**src/rtl/cpu_types_pkg.sv**
```systemverilog
// Shared CPU/memory-side types: word type, RAM handshake states, and the
// default load value returned on a failed access.
package cpu_types_pkg;
  localparam int unsigned WORD_W = 32;

  typedef logic [WORD_W-1:0] word_t;

  typedef enum logic [1:0] {
    FREE,
    BUSY,
    ACCESS,
    ERROR
  } ramstate_t;

  localparam word_t ERRWORD_DEFAULT = 32'hBAD1BAD1;
endpackage

```
**src/rtl/mem_watchdog.sv**
```systemverilog
// Access watchdog: counts BUSY cycles without ACCESS and flags expiry on the
// TIMEOUT-th such cycle so a stalled RAM access can be force-completed.
module mem_watchdog #(
  parameter int unsigned TIMEOUT = 255
) (
  input  logic CLK,
  input  logic nRST,
  input  logic busy,
  input  logic access,
  output logic expired
);
  localparam int unsigned CNT_W = 8;
  localparam logic [CNT_W-1:0] LIMIT = CNT_W'(TIMEOUT - 1);

  logic [CNT_W-1:0] count;

  // Idle cycles hold the counter at zero, so every grant starts fresh.
  always_ff @(posedge CLK) begin
    if (!nRST) begin
      count <= '0;
    end else if (!busy) begin
      count <= '0;
    end else if (!access && (count != '1)) begin
      count <= count + CNT_W'(1);
    end
  end

  assign expired = busy && (count == LIMIT);
endmodule

```
**src/rtl/memory_arbiter.sv**
```systemverilog
// Serializes icache reads and dcache reads/writes onto one RAM port.
// Build option ARB_ROUND_ROBIN_EN: alternate priority on contention instead
// of fixed data-over-instruction priority.
module memory_arbiter
  import cpu_types_pkg::*;
#(
  parameter int unsigned TIMEOUT = 255,
  parameter word_t       ERRWORD = ERRWORD_DEFAULT
) (
  input  logic      CLK,
  input  logic      nRST,
  input  logic      iREN,
  input  word_t     iaddr,
  input  logic      dREN,
  input  logic      dWEN,
  input  word_t     daddr,
  input  word_t     dstore,
  output logic      iwait,
  output logic      dwait,
  output word_t     iload,
  output word_t     dload,
  output logic      ramREN,
  output logic      ramWEN,
  output word_t     ramaddr,
  output word_t     ramstore,
  input  word_t     ramload,
  input  ramstate_t ramstate,
  output logic      memerr
);
  typedef enum logic [1:0] {
    IDLE,
    IBUSY,
    DBUSY
  } arb_state_t;

  arb_state_t state;
  logic       d_pending;
  logic       busy;
  logic       granted;
  logic       expired;
  logic       done_ok;
  logic       done_err;
  logic       done;
  logic       pick_d;
  word_t      resp;

  mem_watchdog #(
    .TIMEOUT(TIMEOUT)
  ) u_watchdog (
    .CLK    (CLK),
    .nRST   (nRST),
    .busy   (busy),
    .access (ramstate == ACCESS),
    .expired(expired)
  );

`ifdef ARB_ROUND_ROBIN_EN
  logic last_d;

  // Pointer records which side was served last; reset favours data first.
  always_ff @(posedge CLK) begin
    if (!nRST) begin
      last_d <= 1'b0;
    end else if (done) begin
      last_d <= (state == DBUSY);
    end
  end

  assign pick_d = d_pending && (!iREN || !last_d);
`else
  assign pick_d = d_pending;
`endif

  // Completion decode: ACCESS beats a coincident error or timeout.
  always_comb begin
    d_pending = dREN | dWEN;
    busy      = (state != IDLE);
    granted   = 1'b0;
    case (state)
      IBUSY:   granted = iREN;
      DBUSY:   granted = d_pending;
      default: granted = 1'b0;
    endcase
    done_ok  = granted && (ramstate == ACCESS);
    done_err = granted && !done_ok && ((ramstate == ERROR) || expired);
    done     = done_ok | done_err;
    resp     = done_ok ? ramload : ERRWORD;
  end

  always_ff @(posedge CLK) begin
    if (!nRST) begin
      state  <= IDLE;
      memerr <= 1'b0;
    end else begin
      if (done_err) begin
        memerr <= 1'b1;
      end
      case (state)
        IDLE: begin
          if (pick_d) begin
            state <= DBUSY;
          end else if (iREN) begin
            state <= IBUSY;
          end
        end
        default: begin
          if (!granted || done) begin
            state <= IDLE;
          end
        end
      endcase
    end
  end

  // Cache/RAM side outputs follow the grant combinationally.
  always_comb begin
    iwait    = 1'b1;
    dwait    = 1'b1;
    iload    = '0;
    dload    = '0;
    ramREN   = 1'b0;
    ramWEN   = 1'b0;
    ramaddr  = '0;
    ramstore = '0;
    case (state)
      IBUSY: begin
        ramREN  = iREN;
        ramaddr = iaddr;
        if (done) begin
          iwait = 1'b0;
          iload = resp;
        end
      end
      DBUSY: begin
        ramWEN   = dWEN;
        ramREN   = dREN & ~dWEN;
        ramaddr  = daddr;
        ramstore = dstore;
        if (done) begin
          dwait = 1'b0;
          dload = resp;
        end
      end
      default: ;
    endcase
  end
endmodule

```
**config.mk**
```make
export PLATFORM = ihp-sg13g2
export DESIGN_NAME = memory_arbiter
export DESIGN_NICKNAME = d
export VERILOG_FILES = /design/src/rtl/cpu_types_pkg.sv /design/src/rtl/mem_watchdog.sv /design/src/rtl/memory_arbiter.sv
export SDC_FILE = /design/constraint.sdc
export NUM_CORES = 1
export LEC_CHECK = 0
export ABC_AREA = 1
export BUFFER_PORTS_ARGS = -buffer_cell sg13g2_buf_2
export CORE_MARGIN = 35
export CORE_UTILIZATION = 31
export CTS_CLUSTER_DIAMETER = 80
export DETAILED_ROUTE_END_ITERATION = 12
export PLACE_DENSITY_LB_ADDON = 0.08
export SYNTH_ARGS = -nofsm -noshare
export SYNTH_HDL_FRONTEND = slang
export SYNTH_SLANG_ARGS = --single-unit
```
**constraint.sdc**
```tcl
create_clock -name CLK -period 0.92 [get_ports CLK]
set_input_delay 0.092 -clock CLK [delete_from_list [all_inputs] [get_ports CLK]]
set_output_delay 0.092 -clock CLK [all_outputs]
set_load 0.05 [all_outputs]
```
==> flow_summary.rst, run 1 <==
.. list-table::
   :header-rows: 1

   * - Metric
     - Value
   * - Number of cells in the design after placement
     - 664
   * - Dominant combinational cell family by area after synthesis
     - simple AND/OR/NAND/NOR gates
   * - Number of register bits inferred by synthesis
     - 11
   * - Clock Sink Count
     - 11
   * - Post-synthesis simple-gate area fraction
     - 53.2%
   * - I/O Pins
     - 268
   * - Number of buffers added on ports
     - 267
   * - First error line in the log
     - [ERROR DPL-0038] Utilization greater than 100%, impossible to legalize
   * - Exit stage
     - global routing
   * - Status
     - stopped before the end
   * - Number of cells produced by synthesis
     - 335
   * - Synth warn
     - 1
   * - Compound-gate portion of the synthesized area
     - 12.3%
   * - Multiplexer share of the synthesized area
     - 0%
   * - Standard-cell row count
     - 25
   * - Register area share after synthesis
     - 17.8%
   * - Starting Density
     - 32.5%
   * - Final worst endpoint reported by repair_timing after global routing
     - dload[31]
   * - Clk buf depth
     - 2
   * - Pin count of the biggest net entering global routing
     - 9
   * - Hold buffers post-CTS
     - 0
   * - Die span in x
     - 169 um
   * - Hpwl dp
     - 18500 um
   * - Post-Syn Area
     - 0.00302 mm2
   * - Xor and xnor area share after synthesis
     - 0%
   * - H-tree depth
     - 1
   * - Root buf cell
     - buf_4
   * - Vertical extent of the die
     - 169 um
   * - Global placer's final weighted congestion
     - 0.660
   * - Worst Setup Slack post-DPL
     - -0.274 ns
   * - Average cell area after synthesis
     - 9.03 um2
   * - Count of different cell masters after synthesis
     - 19
   * - Inserted Clock Buffers
     - 3
   * - Worst-path end type
     - primary output
==> logic make-up after synthesis <==
group / Yosys count
compound gates: 41
buf+inv: 81
flops: 11
other cells: 1
simple gates: 201
==> synth_stat cells, drive strengths merged <==
cell type / number / area (um2)
nor3: 30 / 272
inv: 62 / 339
buf: 19 / 158
nand2: 57 / 421
nand2b: 3 / 27.2
o21ai: 34 / 308
and2: 1 / 9.07
a21oi: 7 / 63.5
nor2: 69 / 504
nand3b: 1 / 12.7
nor2b: 36 / 327
tiehi: 1 / 7.26
dfrbpq: 11 / 539
nand3: 4 / 36.3
==> per-stage QoR <==
stage | area (um2) | setup TNS, ns | hold WS (ns) | utilization (%)
CTS | 9050 | -42.41 | 0.0773 | 97.3
global placement | 6470 | -19.38 | 0.257 | 69.6
detailed placement | 6480 | -21.96 | 0.264 | 69.7
floorplan | 3750 | -16.39 | 0.178 | -
==> repair_timing <==
item	CTS
resized for setup	326
setup buffers	19
pin swaps	14
endpoints found under the setup margin	141
gates cloned	0
==> run 2, diff against run 1 <==
- CORE_UTILIZATION: 31 -> 27
- CTS_CLUSTER_DIAMETER: 80 -> not set
- PLACE_DENSITY_LB_ADDON: 0.08 -> 0.15
- clock period: 0.92 -> 1.2 ns (I/O delays scaled with it)
==> run 2 against run 1 <==
Effect of this change:
- the flow now finishes, with violations (negative setup slack)
- synthesized cell count did not move
- area after synthesis did not move
==> flow_summary.rst, run 2 <==
.. list-table::
   :header-rows: 1

   * - Metric
     - Value
   * - Starting Density
     - 28.1% (-4.5 points)
   * - Die Area
     - 0.0309 mm2
   * - Routed vias
     - 3757
   * - Initial antenna violation count
     - 0
   * - Uppermost layer routed
     - Metal5
   * - Register bank with the most flops
     - u_watchdog.count
   * - Leading cell type in the layout, fill and taps excluded
     - buf_2
   * - Pin count of the biggest net entering global routing
     - 9
   * - Clock-pin slew of the registers on the worst-case setup and hold paths
     - 0.04 ns
   * - Routed length per placed instance
     - 39.2 um
   * - Worst-case vdd ir drop
     - 5.74 mV
   * - Finish-stage setup viols
     - 123
   * - Number of tap cells inserted
     - 0
   * - Final design instance area without fill
     - 0.00908 mm2
   * - Root buf cell
     - buf_4
   * - Number of flip-flops under the largest register name
     - 8
   * - Class of the tightest hold or removal check
     - in -> reg
   * - Leakage power figure
     - 260 nW
   * - Pwr Density
     - 266 mW/mm2
   * - Setup repair after global routing missed its margin
     - yes
   * - Total iterations of the first detailed-routing run
     - 4
   * - Drt via density
     - 5.50
   * - Die span in x
     - 176 um (+4.2%)
   * - Dominant combinational cell family by area after synthesis
     - simple AND/OR/NAND/NOR gates
   * - Post-synthesis simple-gate area fraction
     - 53.2% (unchanged)
   * - Multiplexer share of the synthesized area
     - 0% (unchanged)
   * - Post-Syn Area
     - 0.00302 mm2 (unchanged)
   * - Hpwl dp
     - 18600 um (+0.69%)
   * - Post-detailed-placement cell area
     - 0.00623 mm2 (-3.8%)
   * - Global placer's final weighted congestion
     - 0.621 (-5.9%)
   * - Placeable core region
     - 0.0108 mm2
   * - Hold Vio Cnt, Final
     - 0
   * - Compound-gate portion of the synthesized area
     - 12.3% (unchanged)
   * - Number of buffers added on ports
     - 267 (unchanged)
   * - Vertical extent of the die
     - 176 um (+4.2%)
   * - Period utilization
     - 119%
   * - Synth area leaders
     - dfrbpq_1 18%, nor2_1 16%, nand2_1 13%
   * - Post-DRT Antenna Nets
     - 0
   * - Metal2 WL
     - 15600 um
   * - Violated checks
     - negative setup slack
   * - Pins over their fanout limit
     - 0
   * - Standard-cell row count
     - 27 (+8.0%)
   * - Clk buf depth
     - 2 (unchanged)
   * - Total of max-cap violations
     - 0
   * - Number of cells produced by synthesis
     - 335 (unchanged)
   * - Data required time at the worst endpoint
     - 1.08 ns
   * - Final critical-path setup slack
     - -0.234 ns
   * - Type of element capturing the critical path
     - output pin
   * - Length of routed Metal3 wiring
     - 9970 um
   * - Layout cell share with drive strength beyond 1
     - 65.2%
   * - Largest fanout of any net on the critical path
     - 8
   * - Max Slew Vio Count
     - 0
   * - Dominant register cell in the synthesized netlist
     - dfrbpq_1
   * - TritonCTS clock tree
     - built
   * - H-tree depth
     - 1 (unchanged)
   * - Final worst clock skew
     - 0.00382 ns
   * - Highest achievable clock rate
     - 697 MHz
   * - Growth of design area from synthesis to finish
     - 200%
   * - Status
     - finished, violations left
   * - Number of register bits inferred by synthesis
     - 11 (unchanged)
   * - Number of global-route vias before repair
     - 3310
   * - Xor and xnor area share after synthesis
     - 0% (unchanged)
   * - Data arrival time at the worst-slack endpoint
     - 1.31 ns
   * - Share of the synthesized area in the top cell type
     - 17.8% (unchanged)
   * - Total Routed Length
     - 26800 um
   * - Register area share after synthesis
     - 17.8% (unchanged)
   * - Clock latency reported for the late side of the worst-skew pair
     - 0.17 ns
   * - Count of different cell masters after synthesis
     - 19 (unchanged)
   * - Transition time at the pin with the least slew margin
     - 0.246 ns
   * - Inserted Clock Buffers
     - 3 (unchanged)
   * - Critical Setup Path Class
     - reg -> out
   * - Count leader, synth
     - nor2_1
   * - GRT Overall Usage
     - 9.82%
   * - Detailed-route DRC error count
     - 0
   * - Synth cell count leaders
     - 68 x nor2_1, 61 x inv_1, 55 x nand2_1
   * - Registers with the most flip-flops
     - u_watchdog.count: 8 flops, state: 2 flops, memerr: 1 flops
   * - Leading area contributor after synthesis
     - dfrbpq_1
   * - Synth warn
     - 1 (unchanged)
   * - Total Metal4 wirelength after detailed routing
     - 1200 um
   * - Shortest clock period the worst path allows after layout
     - 1.43 ns
   * - Clock Sink Count
     - 11 (unchanged)
   * - Setup TNS
     - -12.93 ns
   * - Remaining global-route overflow
     - 0
   * - Ant diodes
     - 0
   * - Average cell area after synthesis
     - 9.03 um2 (unchanged)
   * - Most used cells in the layout excluding fill and tap cells
     - 148 x buf_2, 112 x buf_8, 60 x inv_1
   * - Slew Limit Headroom
     - 90.2%
   * - Number of nets in the layout
     - 819
   * - Wire length of the first global-routing pass
     - 32000 um
   * - Type of origin of the critical path
     - register
   * - I/O Pins
     - 268 (unchanged)
   * - Iter 0 DRT Violations
     - 365
==> run 2: cell counts after synthesis <==
No cell type changed its count.
==> run 2: final cells by class <==
| class | instances | area [um2] |
|---|---|---|
| Tie cell | 11 | 79.8 |
| Fill cell | 352 | 1700 |
| Sequential cell | 11 | 548 |
| Inverter | 62 | 347 |
| Clock inverter | 1 | 5.44 |
| Multi-Input combinational cell | 242 | 2510 |
| Timing Repair Buffer | 353 | 5540 |
| Clock buffer | 3 | 43.5 |
==> run 2: path summary, 6_finish.rpt <==
check	slack [ns]	start	cells past startpoint	to
setup / recovery	-0.23	state[0]$_SDFFE_PN0P_	10	dload[28]
hold / removal	0.10	nRST	3	state[0]$_SDFFE_PN0P_
setup reg to reg	0.13	state[0]$_SDFFE_PN0P_	10	memerr$_SDFFE_PN0P_
hold reg to reg	0.32	memerr$_SDFFE_PN0P_	2	memerr$_SDFFE_PN0P_
==> run 2: cell families after synthesis <==
| logic type | count (synthesis) |
|---|---|
| other | 1 |
| and+or+nand+nor | 201 |
| DFF | 11 |
| AOI/OAI and AO/OA | 41 |
| buffers and inverters | 81 |
==> run 2: routing by layer <==
| metal | global-route usage [%] | up-vias |
|---|---|---|
| Metal5 | 0 | - |
| Metal1 | - | 1708 |
| Metal4 | 0.0141 | 6 |
| Metal3 | 13.1 | 196 |
| Metal2 | 27.7 | 1847 |
==> run 2: report_power, final <==
part | switching (W) | total [W] | internal (W)
clock | 0.0000784 | 0.000173 | 0.0000944
combinational | 0.000887 | 0.00172 | 0.000833
sequential | 0.00000582 | 0.000518 | 0.000512
total | 0.000971 | 0.00241 | 0.00144
==> run 2: per-stage QoR <==
step / std cells / hold WS, ns / util (%) / setup slack, ns / total power, W
final: 683 / 0.103 / 84.2 / -0.234 / 0.00241
after global routing: 683 / 0.103 / 84.2 / -0.327 / 0.00249
after CTS: 673 / 0.0991 / 75.5 / -0.137 / 0.00208
after detailed placement: 654 / 0.282 / 57.8 / -0.0121 / 0.00162
after global placement: 654 / 0.283 / 57.8 / 0.0215 / 0.00161
after floorplan: 345 / 0.206 / - / -0.174 / 0.00116
==> run 2: repair_timing <==
action,in CTS,in global routing
pin swaps,10,17
setup buffers,15,16
resized for setup,271,100
hold buffers,0,0
setup endpoints to repair,126,132
==> run 2: critical path: stages, from the launching register on <==
cell and delay (ns):
dfrbpq_2 0.20, buf_2 0.08, nor2_2 0.07, nand2_2 0.06
nand2_2 0.05, nand3_1 0.13, nand2_2 0.07, nand2_2 0.14
buf_8 0.13, nor2_2 0.09, buf_8 0.12
No activity file was read; power rests on OpenSTA's default activity.
==> run 3, diff against run 2 <==
- SYNTH_HIERARCHICAL: not set -> 1
==> run 3 against run 2 <==
Effect of this change:
- wire length down 3.1%
- cell count grew 2.6%
- the flow still finishes with violations (negative setup slack)
- non-clock buffer count increased by 7
- critical endpoint is now dload[9]
- sequential share of layout area fell by 0.22 points
- first-iteration DRC count up 1.4%
- flip-flop and latch count stayed put
- via count is 1.8% lower
- total power fell by 16%
- clock power increased by 5%
- largest cell class unchanged
==> flow_summary.rst, run 3 <==
.. list-table::
   :header-rows: 1

   * - Metric
     - Value
   * - Status
     - finished, violations left
   * - Violated checks
     - negative setup slack
   * - H-tree depth
     - 1 (unchanged)
   * - Setup repair after global routing missed its margin
     - yes
   * - Critical Setup Path Class
     - reg -> out
   * - Slowest stage delay, CP
     - 0.19 ns (about the same)
   * - Routed vias
     - 3690 (-1.8%)
   * - Final critical-path setup slack
     - -0.261 ns (-0.0271 ns)
   * - TritonCTS clock tree
     - built
   * - Vertical extent of the die
     - 179 um (+1.6%)
   * - Transition time at the pin with the least slew margin
     - 0.161 ns (-0.0853 ns)
   * - Number of cells produced by synthesis
     - 348 (+3.9%)
   * - Setup TNS
     - -18.79 ns (-5.87 ns)
   * - Post-DRT Antenna Nets
     - 0 (unchanged)
   * - Data required time at the worst endpoint
     - 1.08 ns (about the same)
   * - Ant diodes
     - 0 (unchanged)
   * - Crit path top cell by count
     - nand2_2
   * - Total Metal4 wirelength after detailed routing
     - 899 um (-25%)
   * - Most used cells in the layout excluding fill and tap cells
     - 147 x buf_2, 112 x buf_8, 59 x inv_1
   * - Highest achievable clock rate
     - 685 MHz (-1.9%)
   * - Shortest clock period the worst path allows after layout
     - 1.46 ns (+0.0271 ns)
   * - Period utilization
     - 122% (+2.3 points)
   * - Number of register bits inferred by synthesis
     - 11 (unchanged)
   * - Clock-pin slew of the registers on the worst-case setup and hold paths
     - 0.05 ns (about the same)
   * - Register-to-register path setup slack
     - 0.07 ns (-0.06 ns)
   * - Layout cell share with drive strength beyond 1
     - 65.0% (-0.10 points)
   * - Count of different cell masters after synthesis
     - 22 (+3)
   * - Total Routed Length
     - 26000 um (-3.1%)
   * - Pwr Density
     - 219 mW/mm2 (-18%)
   * - Slew Limit Headroom
     - 93.6% (+3.4 points)
   * - GRT Overall Usage
     - 9.93% (+0.11 points)
   * - Synth warn
     - 4 (+3)
   * - Sequential Area
     - 539 um2 (-1.7%)
   * - Iter 0 DRT Violations
     - 370 (+1.4%)
   * - Post-layout power
     - 0.00203 W (-16%)
   * - Worst Setup Slack post-DPL
     - -0.134 ns (-0.122 ns)
   * - I/O Pins
     - 268 (unchanged)
   * - GR Metal3 Demand/Resource
     - 13.5% (+0.41 points)
   * - Metal2 GRT Util
     - 27.7% (-0.072 points)
   * - Detailed-route DRC error count
     - 0 (unchanged)
   * - Starting Density
     - 27.8% (-0.27 points)
   * - Data arrival time at the worst-slack endpoint
     - 1.34 ns (+0.03 ns)
   * - Metal2 WL
     - 15000 um (-4.1%)
   * - Number of inserted filler cells in the final layout
     - 413 (+17%)
   * - Count leader, synth
     - nor2_1
   * - Clock Sink Count
     - 11 (unchanged)
   * - Root buf cell
     - buf_4
   * - Total iterations of the first detailed-routing run
     - 4 (unchanged)
   * - Worst-case vdd ir drop
     - 4.10 mV (-29%)
   * - Inserted Clock Buffers
     - 3 (unchanged)
   * - Standard-cell row count
     - 28 (+3.7%)
   * - Number of global-route vias before repair
     - 3462 (+4.6%)
   * - Drt via density
     - 5.26 (-4.3%)
   * - Register bank with the most flops
     - u_watchdog/count
   * - Number of nets in the layout
     - 837 (+2.2%)
   * - Length of routed Metal3 wiring
     - 10100 um (+1.3%)
   * - Synth cell count leaders
     - 66 x nor2_1, 61 x inv_1, 55 x nand2_1
   * - Leading cell type in the layout, fill and taps excluded
     - buf_2
   * - Global placer's final weighted congestion
     - 0.645 (+3.9%)
   * - Final worst clock skew
     - 0.00133 ns (-0.00249 ns)
   * - Largest fanout of any net on the critical path
     - 6 (-2)
   * - Routed length per placed instance
     - 37.0 um (-5.6%)
   * - Total of max-cap violations
     - 0 (unchanged)
   * - Pin count of the biggest net entering global routing
     - 9 (unchanged)
   * - Clock latency reported for the late side of the worst-skew pair
     - 0.17 ns (about the same)
   * - Clk buf depth
     - 2 (unchanged)
   * - Die span in x
     - 179 um (+1.6%)
   * - Average cell area after synthesis
     - 9.17 um2 (+1.6%)
   * - Share of the synthesized area in the top cell type
     - 16.9% (-0.93 points)
   * - Post-Syn Area
     - 0.00319 mm2 (+5.5%)
   * - Growth of design area from synthesis to finish
     - 190%
   * - Wire length of the first global-routing pass
     - 33000 um (+3.3%)
   * - Final Hold Slack
     - 0.179 ns (+0.0761 ns)
   * - Pins over their fanout limit
     - 0 (unchanged)
   * - Finish-stage setup viols
     - 132 (+7.3%)
   * - Max Slew Vio Count
     - 0 (unchanged)
   * - Placeable core region
     - 0.0115 mm2 (+6.5%)
   * - Number of flip-flops under the largest register name
     - 8 (unchanged)
   * - Registers with the most flip-flops
     - u_watchdog/count: 8 flops, state: 2 flops, memerr: 1 flops
   * - Hold buffers post-CTS
     - 0 (unchanged)
   * - Total area of multi-input combinational cells
     - 0.00263 mm2 (+4.8%)
   * - Cell at the slowest stage of the critical path
     - dfrbpq_1
   * - Remaining global-route overflow
     - 0 (unchanged)
   * - Die Area
     - 0.0319 mm2 (+3.3%)
   * - Ordered cell list for the critical path
     - inv_2 -> nand2_2 -> nand3_1 -> nor4_2 -> nor2_2 -> nor2_2 -> nand2_2 -> nand2_2 -> nand2_2 -> buf_2 -> buf_8 -> nor2_2 -> buf_8
   * - Hold Vio Cnt, Final
     - 0 (unchanged)
   * - Initial antenna violation count
     - 0 (unchanged)
   * - GR Util Metal4
     - 0.112% (+0.098 points)
   * - Leakage power figure
     - 291 nW (+12%)
   * - Register area share after synthesis
     - 16.9% (-0.93 points)
   * - Hpwl dp
     - 19200 um (+3.0%)
   * - Layer carrying the most global-route usage
     - Metal2
   * - Number of buffers added on ports
     - 267 (unchanged)
   * - Leading area contributor after synthesis
     - dfrbpq_1
   * - Type of origin of the critical path
     - register
   * - Number of tap cells inserted
     - 0 (unchanged)
   * - Type of element capturing the critical path
     - output pin
   * - Class of the tightest hold or removal check
     - in -> reg
   * - Synth area leaders
     - dfrbpq_1 17%, nor2_1 15%, nand2_1 13%
   * - Dominant register cell in the synthesized netlist
     - dfrbpq_1
-- run 3: cell count changes after synthesis, moves of 3 or more --
cell / previous run / this run
a21oi_1: 7 / 10
nand3_1: 4 / 7
buf_4: 2 / 5
nand4_1: 0 / 3
nand2_2: 2 / 6
-- run 3: final cells by class --
cell class	count	area share, %
multi-input combinational	251	28.4
timing repair buffer	360	60.5
inverter	64	3.92
clock inverter	1	0.0588
clock buffer	3	0.470
tie	11	0.862
sequential	11	5.82
-- run 3: critical path, delay by kind of cell, from the launching register on --
| family | cells | cell delay [ns] |
|---|---|---|
| buffers and inverters | 4 | 0.32 |
| AND/OR/NAND/NOR | 9 | 0.66 |
| flip-flops | 1 | 0.19 |
-- run 3: power by group --
part / total [W] / internal [W] / switching [W]
registers: 0.000507 / 0.000505 / 0.00000258
logic: 0.00134 / 0.000652 / 0.000685
clock network: 0.000181 / 0.0000946 / 0.0000865
total: 0.00203 / 0.00125 / 0.000774
-- run 3: kinds of logic after synthesis --
group,synth area share (%)
and+or+nand+nor,52.6
AOI/OAI and AO/OA,12.2
buffers and inverters,16.9
other,0.455
xor gates and xnor gates,0.910
DFF,16.9
-- run 3: timing repair --
action / 4_1_cts / 5_1_grt
gates resized for setup: 344 / 65
setup buffers: 17 / 11
pin swaps: 17 / 21
endpoints found under the setup margin: 131 / 138
-- run 3: path summary, 6_finish.rpt --
kind                           endpoint                  start  cells past startpoint
setup reg to reg  state[0]$_SDFFE_PN0P_  state[1]$_SDFFE_PN0P_                     13
hold / removal    state[1]$_SDFFE_PN0P_                   nRST                      3
setup / recovery               dload[9]  state[1]$_SDFFE_PN0P_                     13
hold reg to reg     memerr$_SDFFE_PN0P_    memerr$_SDFFE_PN0P_                      2
-- run 3: stage by stage --
stage	instance area [um2]	util [%]	cells
after global placement	6310	54.9	680
after global routing	9260	80.7	701
after detailed placement	6310	54.9	680
after CTS	8810	76.8	700
final	9260	80.7	701
after floorplan	3430	-	357
-- run 3: layer usage --
layer	up-vias	part of all wire, %
Metal4	0	3.5
Metal3	146	39
Metal2	1784	58
Metal1	1760	-
Metal5	-	0
==> run 4, diff against run 3 <==
- REMOVE_ABC_BUFFERS: not set -> 1
==> run 4 against run 3 <==
Effect of this change:
- the run still ends with negative setup slack unresolved
- sequential share of layout area is 0.25 points higher
- hold slack worse by 0.011 ns
- register-to-register slack better by 0.10 ns
- clock power hardly changed
- cell count is 2.9% lower
- critical endpoint is now dload[23]
- wire length is 17% higher
- first-iteration DRC count is 6.5% lower
==> flow_summary.rst, run 4 (same netlist as run 3, synthesis figures left out) <==
.. list-table::
   :header-rows: 1

   * - Metric
     - Value
   * - Status
     - finished, violations left
   * - Violated checks
     - negative setup slack
   * - Most used cells in the layout excluding fill and tap cells
     - 144 x buf_2, 124 x buf_8, 60 x inv_1
   * - Hpwl dp
     - 19700 um (+3.0%)
   * - Clock Sink Count
     - 11 (unchanged)
   * - Crit path top cell by count
     - nand2_2
   * - Hold path start
     - nRST
   * - Global placer's final weighted congestion
     - 0.699 (+8.4%)
   * - Wire length of the first global-routing pass
     - 34800 um (+5.4%)
   * - Routed vias
     - 4060 (+10%)
   * - Number of cells in the design after placement
     - 667 (-1.9%)
   * - Data arrival time at the worst-slack endpoint
     - 1.32 ns (-0.02 ns)
   * - Transition time at the pin with the least slew margin
     - 0.176 ns (+0.0151 ns)
   * - Pwr Density
     - 223 mW/mm2 (+1.8%)
   * - Total of max-cap violations
     - 0 (unchanged)
   * - Cell at the slowest stage of the critical path
     - dfrbpq_2
   * - Type of element capturing the critical path
     - output pin
   * - Number of cells on the worst reg-to-reg path
     - 8 (-5)
   * - Number of tap cells inserted
     - 0 (unchanged)
   * - Inserted Clock Buffers
     - 3 (unchanged)
   * - Total iterations of the first detailed-routing run
     - 4 (unchanged)
   * - Ordered cell list for the critical path
     - inv_2 -> buf_2 -> nor2_2 -> nand2_2 -> nand2_2 -> nand2_2 -> nand2_2 -> nand2_2 -> buf_8 -> nor2_2 -> buf_8
   * - Critical R2R Capture
     - u_watchdog/count[4]$_SDFFE_PN0P_
   * - Placeable core region
     - 0.0115 mm2 (unchanged)
   * - Root buf cell
     - buf_4
   * - Register-to-register path setup slack
     - 0.17 ns (+0.10 ns)
   * - Total Routed Length
     - 30300 um (+17%)
   * - Highest achievable clock rate
     - 695 MHz (+1.6%)
   * - Slew Limit Headroom
     - 93.0% (-0.60 points)
   * - Slowest stage delay, CP
     - 0.20 ns (about the same)
   * - Vertical extent of the die
     - 179 um (unchanged)
   * - GRT Overall Usage
     - 10.5% (+0.53 points)
   * - Finish-stage setup viols
     - 107 (-19%)
   * - Starting Density
     - 27.8% (unchanged)
   * - Number of flip-flops under the largest register name
     - 8 (unchanged)
   * - Pins over their fanout limit
     - 0 (unchanged)
   * - Clock-pin slew of the registers on the worst-case setup and hold paths
     - 0.05 ns (about the same)
   * - Number of global-route vias before repair
     - 3566 (+3.0%)
   * - Max Slew Vio Count
     - 0 (unchanged)
   * - Data required time at the worst endpoint
     - 1.08 ns (about the same)
   * - Setup repair after global routing missed its margin
     - yes
   * - Detailed-route DRC error count
     - 0 (unchanged)
   * - Hold buffers post-CTS
     - 0 (unchanged)
   * - Critical Setup Path Class
     - reg -> out
   * - Worst Hold Endpoint
     - memerr$_SDFFE_PN0P_
   * - Number of buffers added on ports
     - 267 (unchanged)
   * - Shortest clock period the worst path allows after layout
     - 1.44 ns (-0.0225 ns)
   * - H-tree depth
     - 1 (unchanged)
   * - Final critical-path setup slack
     - -0.238 ns (+0.0225 ns)
   * - Critical path buffer and inverter count
     - 4 (unchanged)
   * - Class of the tightest hold or removal check
     - in -> reg
   * - Number of nets in the layout
     - 817 (-2.4%)
   * - Type of origin of the critical path
     - register
   * - Registers with the most flip-flops
     - u_watchdog/count: 8 flops, state: 2 flops, memerr: 1 flops
   * - Growth of design area from synthesis to finish
     - 180%
   * - Worst-case vdd ir drop
     - 3.40 mV (-17%)
   * - Setup TNS
     - -14.63 ns (+4.17 ns)
   * - Period utilization
     - 120% (-1.9 points)
   * - Largest fanout of any net on the critical path
     - 7 (+1)
   * - Ant diodes
     - 0 (unchanged)
   * - Clock latency reported for the late side of the worst-skew pair
     - 0.17 ns (about the same)
   * - Leading cell type in the layout, fill and taps excluded
     - buf_2
   * - Register bank with the most flops
     - u_watchdog/count
   * - Iter 0 DRT Violations
     - 346 (-6.5%)
   * - Die Area
     - 0.0319 mm2 (unchanged)
   * - Remaining global-route overflow
     - 0 (unchanged)
   * - Critical path's top delay family
     - simple AND/OR/NAND/NOR gates
   * - Drt via density
     - 5.96 (+13%)
   * - Clk buf depth
     - 2 (unchanged)
   * - Non-filler instance count after layout
     - 681 (-2.9%)
   * - Beginning of the worst register-to-register path
     - u_watchdog/count[0]$_SDFFE_PN0P_
   * - Number of cells on the worst hold path
     - 3 (unchanged)
   * - I/O Pins
     - 268 (unchanged)
   * - Final worst clock skew
     - 0.00509 ns (+0.00376 ns)
   * - Pin count of the biggest net entering global routing
     - 9 (unchanged)
   * - Die span in x
     - 179 um (unchanged)
   * - Routed length per placed instance
     - 44.5 um (+20%)
   * - Critical Path Start
     - state[0]$_SDFFE_PN0P_
   * - Leakage power figure
     - 315 nW (+8.3%)
   * - Standard-cell row count
     - 28 (unchanged)
   * - Initial antenna violation count
     - 0 (unchanged)
   * - Layout cell share with drive strength beyond 1
     - 68.3% (+3.2 points)
   * - Hold Vio Cnt, Final
     - 0 (unchanged)
   * - Number of inserted filler cells in the final layout
     - 381 (-7.7%)
   * - Post-DRT Antenna Nets
     - 0 (unchanged)
   * - TritonCTS clock tree
     - built
-- run 4: cell count changes in the layout (fill, tap and decap cells not counted), sizes merged --
cell  previous run  this run
buf            363       343
-- run 4: area by class of cell --
| type | instances | area, um2 | area share (%) |
|---|---|---|---|
| repair buffers | 340 | 5210 | 58.3 |
| multi-input cells | 251 | 2700 | 30.2 |
| flip-flops and latches | 11 | 543 | 6.06 |
| inverters | 64 | 361 | 4.04 |
| tie cells | 11 | 79.8 | 0.892 |
| clock buffers | 3 | 43.5 | 0.487 |
| clock inverters | 1 | 5.44 | 0.0609 |
-- run 4: tightest hold or removal path, delay by kind of cell --
family	cells	cell delay, ns
AOI/OAI and AO/OA	1	0.05
buffers and inverters	2	0.14
-- run 4: per-stage QoR --
step | instance area (um2) | hold WS [ns] | total power (W) | setup WS, ns | util (%)
after floorplan | 3070 | 0.223 | 0.000980 | -1.28 | -
after global placement | 6050 | 0.285 | 0.00137 | -0.0820 | 52.7
after detailed placement | 6050 | 0.309 | 0.00137 | -0.122 | 52.7
after CTS | 8420 | 0.145 | 0.00181 | -0.248 | 73.3
after global routing | 8940 | 0.175 | 0.00204 | -0.350 | 77.9
final | 8940 | 0.168 | 0.00199 | -0.238 | 77.9
-- run 4: worst max path at each step --
stage	endpoint	cells past startpoint	slack (ns)
floorplan	iload[0]	8	-1.28
global placement	iload[12]	12	-0.08
detailed placement	iload[0]	12	-0.12
CTS	dload[29]	12	-0.25
global route	dload[23]	12	-0.35
finish	dload[23]	11	-0.24
-- run 4: timing repair --
action / in CTS / in global routing
resized for setup: 366 / 79
setup endpoints to repair: 131 / 135
pin swaps: 11 / 20
setup buffers: 6 / 5
-- run 4: metal layers --
layer / GRT usage [%] / up-vias / wire length (um)
Metal1: - / 1715 / -
Metal2: 26.5 / 2008 / 14500
Metal3: 15.9 / 335 / 13100
Metal4: 0.614 / 2 / 2740
Metal5: 0.100 / - / 3
-- run 4: where the power goes --
part / internal, W / total, W / switching, W
combinational: 0.000581 / 0.00130 / 0.000719
clock: 0.0000946 / 0.000181 / 0.0000867
sequential: 0.000506 / 0.000510 / 0.00000330
